## src/rtl/uart_byte_to_bcd.sv

```systemverilog
// Byte-to-BCD converter: accepts one byte via valid/ready and produces three decimal digits
// after eight shift-add-3 iterations, with optional leading-zero blanking (code 4'hF).
module uart_byte_to_bcd #(
    parameter bit BLANK_LEADING = 1'b1
) (
    input  logic       clk,
    input  logic       rstn,
    input  logic       in_valid,
    input  logic [7:0] in_data,
    output logic       in_ready,
    output logic       out_valid,
    output logic [3:0] digit_hundreds,
    output logic [3:0] digit_tens,
    output logic [3:0] digit_ones
);

    localparam logic [3:0] BlankCode = 4'hF;
    // Reset display is "  0" with blanking, "000" without.
    localparam logic [3:0] RstUpper  = BLANK_LEADING ? BlankCode : 4'h0;

    typedef enum logic [0:0] {
        StIdle,
        StShift
    } state_e;

    state_e      state_q, state_d;
    logic [2:0]  cnt_q, cnt_d;
    logic [19:0] work_q, work_d;
    logic        out_valid_q, out_valid_d;
    logic [3:0]  hund_q, hund_d;
    logic [3:0]  tens_q, tens_d;
    logic [3:0]  ones_q, ones_d;

    logic [11:0] bcd_corr;
    logic [19:0] work_shifted;
    logic [3:0]  new_hund;
    logic [3:0]  new_tens;
    logic [3:0]  new_ones;

    // Add-3 correction on every nibble >= 5, then shift the whole register left.
    always_comb begin
        bcd_corr = work_q[19:8];
        for (int i = 0; i < 3; i++) begin
            if (work_q[8+4*i +: 4] >= 4'd5) begin
                bcd_corr[4*i +: 4] = work_q[8+4*i +: 4] + 4'd3;
            end
        end
        work_shifted = {bcd_corr[10:0], work_q[7:0], 1'b0};
    end

    always_comb begin
        new_hund = work_shifted[19:16];
        new_tens = work_shifted[15:12];
        new_ones = work_shifted[11:8];
        if (BLANK_LEADING && (work_shifted[19:16] == 4'd0)) begin
            new_hund = BlankCode;
            if (work_shifted[15:12] == 4'd0) begin
                new_tens = BlankCode;
            end
        end
    end

    always_comb begin
        state_d     = state_q;
        cnt_d       = cnt_q;
        work_d      = work_q;
        out_valid_d = 1'b0;
        hund_d      = hund_q;
        tens_d      = tens_q;
        ones_d      = ones_q;
        unique case (state_q)
            StIdle: begin
                if (in_valid) begin
                    work_d  = {12'h000, in_data};
                    cnt_d   = 3'd0;
                    state_d = StShift;
                end
            end
            StShift: begin
                work_d = work_shifted;
                cnt_d  = cnt_q + 3'd1;
                if (cnt_q == 3'd7) begin
                    hund_d      = new_hund;
                    tens_d      = new_tens;
                    ones_d      = new_ones;
                    out_valid_d = 1'b1;
                    state_d     = StIdle;
                end
            end
            default: state_d = StIdle;
        endcase
    end

    always_ff @(posedge clk) begin
        if (!rstn) begin
            state_q     <= StIdle;
            cnt_q       <= 3'd0;
            work_q      <= 20'h00000;
            out_valid_q <= 1'b0;
            hund_q      <= RstUpper;
            tens_q      <= RstUpper;
            ones_q      <= 4'h0;
        end else begin
            state_q     <= state_d;
            cnt_q       <= cnt_d;
            work_q      <= work_d;
            out_valid_q <= out_valid_d;
            hund_q      <= hund_d;
            tens_q      <= tens_d;
            ones_q      <= ones_d;
        end
    end

    assign in_ready       = (state_q == StIdle);
    assign out_valid      = out_valid_q;
    assign digit_hundreds = hund_q;
    assign digit_tens     = tens_q;
    assign digit_ones     = ones_q;

endmodule

```

## config.mk

```make
export PLATFORM = ihp-sg13g2
export DESIGN_NAME = uart_byte_to_bcd
export DESIGN_NICKNAME = d
export VERILOG_FILES = /design/src/rtl/uart_byte_to_bcd.sv
export SDC_FILE = /design/constraint.sdc
export NUM_CORES = 1
export LEC_CHECK = 0
export BUFFER_PORTS_ARGS = -buffer_cell sg13g2_buf_1
export CAP_MARGIN = 20
export CORE_UTILIZATION = 55
export DETAILED_ROUTE_END_ITERATION = 16
export GPL_TIMING_DRIVEN = 1
export PLACE_DENSITY = 0.78
export RECOVER_POWER = 50
export SLEW_MARGIN = 20
export SYNTH_ARGS = -nofsm -noshare
export SYNTH_HDL_FRONTEND = slang
export SYNTH_SLANG_ARGS = --single-unit
```

## constraint.sdc

```tcl
create_clock -name clk -period 1.2 [get_ports clk]
set_clock_uncertainty 0.05 [all_clocks]
set_input_delay 0.06 -clock clk [delete_from_list [all_inputs] [get_ports clk]]
set_output_delay 0.06 -clock clk [all_outputs]
set_load 0.02 [all_outputs]
```

==> metrics, run 1 <==
status=finished clean; Final Setup Violations=0; htree depth=3; area grow syn2layout=17.4%; largest net degree at the start of global routing=9; fin crit share=0.891; P_leak=0.133 uW; DP Wirelength=4350 microns; ys flop type=dfrbpq_1; clock net sink count=37; GR Metal2 Demand/Resource=0.166; initial antenna violation count=0; 1st-pass router iterations=4; via/cell ratio=5.26; num rows=20; max-fanout violation count=0; Peak Freq=935 MHz; Synth Register Bits=37; Worst Setup Slack, final=0.131 ns; antenna diode count=0; max-slew violation count=0; share of cells above drive strength 1=0.0462; Arr. time, crit path=0.96 ns; Die W=115 microns; PD cells=565 mW/mm^2; relative slew slack=0.879; GPL Wtd Cong=0.464; Setup crit end=in_ready; max cap viols=0; Seq/Total Area, Yosys=0.514; CTS tree=built; Inst Count DP=289; CTS max path bufs=2; Worst Path Class, Setup=register to output port; die footprint=0.0132 sq mm; CP Capture Type=output port; filler cell count=311; fin area=0.00414 sq mm; first-pass GRT wire length=9320 microns; IO Port Bufs=24; Req. time, crit path=1.09 ns; setup TNS=0 ns; via count=1593; crit-path max FO=8; placed inst area=0.00396 sq mm; WL per Instance=18.6 microns; grt Metal3 use=0.101; Non-Filler Instances=303; RSZ-0062 raised after global routing=no; Reg clk slew, reported paths=0.04 ns; Yosys warning count=1; Peak VDD IR=3.80 mV; Avg Cell Area, Syn=15.7 sq um; startpoint class of the critical path=register; Worst R2R Path Depth=5; hold slack=0.0731 ns; Die H=115 microns; # IOs=25; CP startpoint=state_q; Mapped Cells=224; GR Layer Usage Metal4=0; launching point of the worst reg2reg path=work_q[12]; DRT iter0 DRCs=91; total core area=0.00602 sq mm; vias in the first global route=1650; WL final=5640 microns; Final Hold Fails=0; pre-CTS setup slack=0.140 ns; GRT busiest layer=Metal2; global-route usage over all layers=0.0648; Remaining DRCs=0; TAP cells=0; Clk Latency, worst-skew pair=0.22 ns; Post-Syn Area=0.00352 sq mm; initial core utilization=0.585; minimum clock period=1.07 ns; Reg-to-Reg End=digit_tens[3]; flop-to-flop setup slack=0.14 ns; clock root cell=buf_4; worst-margin pin slew=0.304 ns; post-route ant nets=0; TritonCTS buffer count=9; nets=313; synth unique cells=28; overflow left after global routing=0; HP Class=input port to register
## how the worst min path moves through the flow
stage | startpoint | endpoint | slack (ns) | cells past startpoint
after detailed placement | in_data[0] | work_q[0] | 0.20 | 3
after global routing | in_data[7] | work_q[7] | 0.07 | 4
after CTS | in_data[1] | work_q[1] | 0.06 | 4
after global placement | in_data[0] | work_q[0] | 0.19 | 3
after floorplan | rstn | work_q[16] | 0.1 | 1
final | in_data[1] | work_q[1] | 0.07 | 4
## cells in the mapped netlist (all sizes together), types with 3 or more instances
library cell | number | area share
nand3b | 4 | 0.014
nor3 | 10 | 0.026
a22oi | 12 | 0.037
nand3 | 7 | 0.018
dfrbpq | 37 | 0.51
a21oi | 27 | 0.071
and2 | 4 | 0.010
or2 | 3 | 0.0082
nor2 | 27 | 0.056
inv | 20 | 0.031
mux2 | 9 | 0.046
nand2 | 24 | 0.049
buf | 12 | 0.038
nor2b | 4 | 0.010
o21ai | 14 | 0.036
## layout by cell type (no fill, tap or decap)
master,instances
inv_4,1
nand3b_1,4
a221oi_1,1
nand2_1,24
or3_1,1
dfrbpq_1,37
and3_1,1
dlygate4sd3_1,2
inv_1,22
nand2b_1,2
buf_4,9
a21o_1,2
a22oi_1,12
nor2_1,27
nand3_1,7
buf_1,39
and2_1,4
mux2_1,9
nor2b_1,4
xnor2_1,2
a21oi_2,1
nor3_1,10
buf_2,2
o21ai_1,14
or2_2,1
a21oi_1,26
or2_1,2
tiehi,37
## per-stage QoR
step	power (uW)	utilization
6_report	2340	0.687
2_1_floorplan	1760	-
4_1_cts	2350	0.686
5_1_grt	2410	0.687
3_3_place_gp	1780	0.657
3_5_place_dp	1790	0.657
## where the power goes
part           internal [uW]  switching (uW)  total [uW]
Clock                    282             281         563
Sequential              1650            8.52        1660
Combinational           42.8            69.8         113
## state kept, by name, summed over array words and instances (netlist names)
register / cells
digit_ones: 4
work_q: 20
digit_tens: 4
digit_hundreds: 4
state_q: 1
cnt_q: 3
out_valid: 1
## kinds of logic after synthesis
kind of cell	share of synthesized area
AOI/OAI and AO/OA	0.155
xor gates and xnor gates	0.00824
buffers and inverters	0.0690
DFF	0.514
muxes	0.0463
other	0.00206
and+or+nand+nor	0.204
## critical path, cell delays in order, from the launching register on
cell and delay, ns:
dfrbpq_1 0.19, buf_1 0.14, inv_4 0.07, buf_1 0.11, buf_2 0.11, buf_1 0.12
## layout make-up
class / count / area [sq um] / area share
sequential: 37 / 1810 / 0.438
clock inverter: 3 / 16.3 / 0.00395
multi-input combinational: 154 / 1460 / 0.353
inverter: 20 / 114 / 0.0276
timing repair buffer: 43 / 334 / 0.0807
clock buffer: 9 / 131 / 0.0316
tie: 37 / 269 / 0.0649
## what timing repair did
| action | 4_1_cts | 5_1_grt |
|---|---|---|
| gates resized for setup | 0 | 1 |
| setup buffers | 0 | 0 |
| setup endpoints to repair | 0 | 1 |
| hold buffers | 2 | 0 |
| hold endpoints to repair | 2 | 0 |
## metal layers
layer | vias up | wire length (microns)
Metal5 | - | 0
Metal2 | 671 | 3040
Metal1 | 902 | -
Metal4 | 0 | 114
Metal3 | 20 | 2480
No activity file was read; power rests on OpenSTA's default activity.
==> run 2, diff against run 1 <==
REMOVE_ABC_BUFFERS = 1   (was default)
SLEW_MARGIN = 15   (was 20)
clock period = 1.35 ns   (was 1.2 ns; I/O delays follow)
==> run 2 against run 1 <==
Compared with the run above:
- routed wire length up 0.60%
- hold slack better by 0.011 ns
- core utilization fell by 0.15 points
- worst setup slack better by 0.099 ns
- via count down 0.13%
- critical path type is now register to register
- largest power group unchanged
==> metrics, run 2 (synthesis gave the netlist of run 1 again) <==
status=finished clean; DP Wirelength=4300 microns; minimum clock period=1.12 ns; Sw Ratio=0.157; Biggest register=work_q; max-slew violation count=0; IO Port Bufs=24; die footprint=0.0132 sq mm; max cap viols=0; max layer used=Metal4; Non-Filler Instances=303; cts repair resizes=0; antenna diode count=0; WL per Instance=18.7 microns; TritonCTS buffer count=9; commonest non-fill, non-tap cells in the layout=buf_1 (41), dfrbpq_1 (37), tiehi (37); post-route ant nets=0; crit-path max FO=7; HP Class=input port to register; initial core utilization=0.585; Die H=115 microns; placed inst area=0.00397 sq mm; relative slew slack=0.879; Req. time, crit path=1.40 ns; Arr. time, crit path=1.17 ns; num rows=20; Peak Freq=892 MHz; Peak VDD IR=7.51 mV; nets=313; worst-margin pin slew=0.304 ns; Inst Count DP=289; Comb power frac=0.047; overflow left after global routing=0; TAP cells=0; share of cells above drive strength 1=0.0363; PD cells=505 mW/mm^2; htree depth=3; total core area=0.00602 sq mm; max-fanout violation count=0; area grow syn2layout=17.1%; startpoint class of the critical path=register; fin area=0.00413 sq mm; initial antenna violation count=0; Final Setup Violations=0; first-pass GRT wire length=9250 microns; setup TNS=0 ns; RSZ-0062 raised after global routing=no; WL Metal3=2330 microns; 1st-pass router iterations=4; Flop pwr share=0.708; Metal2 wire length=3200 microns; Remaining DRCs=0; Clk Latency, worst-skew pair=0.22 ns; Clock power frac=0.245; Final Hold Fails=0; DRT iter0 DRCs=42; P_leak=0.137 uW; commonest non-fill, non-tap cell in the layout=buf_1; global-route usage over all layers=0.0637; via/cell ratio=5.25; largest net degree at the start of global routing=9; fin crit share=0.830; Die W=115 microns; vias in the first global route=1611; Reg clk slew, reported paths=0.04 ns; clock net sink count=37; P_sw=328 uW; max reg flops=20; CP Capture Type=register; WL Metal4=140 microns; GPL Wtd Cong=0.455; via count=1591; WL final=5670 microns; cell internal pwr=1760 uW; CTS tree=built; # IOs=25; clock root cell=buf_4; Worst Path Class, Setup=register to register; CTS max path bufs=2
-- run 2: cell types whose count changed in the layout (fill, tap and decap cells not counted) --
cell | before | now
inv_1 | 22 | 23
buf_2 | 2 | 0
inv_4 | 1 | 0
buf_1 | 39 | 41
-- run 2: layout make-up --
type	count	area, sq um
clock inverter	3	16.3
inverter	20	109
clock buffer	9	131
fill	296	1900
tie	37	269
sequential	37	1810
multi-input combinational	154	1460
timing repair buffer	43	330
-- run 2: metrics by stage --
| stage | power [uW] | util | worst slack, ns | hold slack (ns) |
|---|---|---|---|---|
| after global placement | 1590 | 0.658 | 0.270 | 0.201 |
| final | 2080 | 0.685 | 0.229 | 0.0836 |
| after global routing | 2150 | 0.685 | 0.0923 | 0.0908 |
| after detailed placement | 1590 | 0.658 | 0.198 | 0.204 |
| after floorplan | 1550 | - | 0.140 | 0.104 |
| after CTS | 2100 | 0.688 | 0.184 | 0.0789 |
-- run 2: final timing paths --
| path | from | to | slack, ns | cells past startpoint |
|---|---|---|---|---|
| hold / removal | in_data[3] | work_q[3] | 0.08 | 4 |
| setup reg to reg | cnt_q[0] | digit_ones[2] | 0.23 | 5 |
| hold reg to reg | digit_ones[3] | digit_ones[3] | 0.24 | 2 |
| setup / recovery | cnt_q[0] | digit_ones[2] | 0.23 | 5 |
-- run 2: critical path, stage by stage, from the launching register on --
cell and delay, ns:
dfrbpq_1 0.22, and3_1 0.16, nand3_1 0.28, inv_1 0.16
a22oi_1 0.09, inv_1 0.04
-- run 2: routing by layer --
metal,GRT usage,vias to the layer above
Metal1,-,904
Metal2,0.166,666
Metal3,0.0973,21
Metal4,0,0
Metal5,0,-
-- run 2: what timing repair did --
action / 4_1_cts / 5_1_grt
hold endpoints to repair: 2 / 0
setup buffers: 0 / 0
hold buffers: 2 / 0
-- run 2: power by group through the flow --
| stage | registers (uW) | clock network (uW) | logic (uW) |
|---|---|---|---|
| after detailed placement | 1490 | 0 | 96.6 |
| after floorplan | 1500 | 0 | 52.8 |
| final | 1480 | 510 | 98.0 |
| after global routing | 1480 | 560 | 111 |
| after global placement | 1490 | 0 | 95.3 |
| after CTS | 1480 | 523 | 100 |
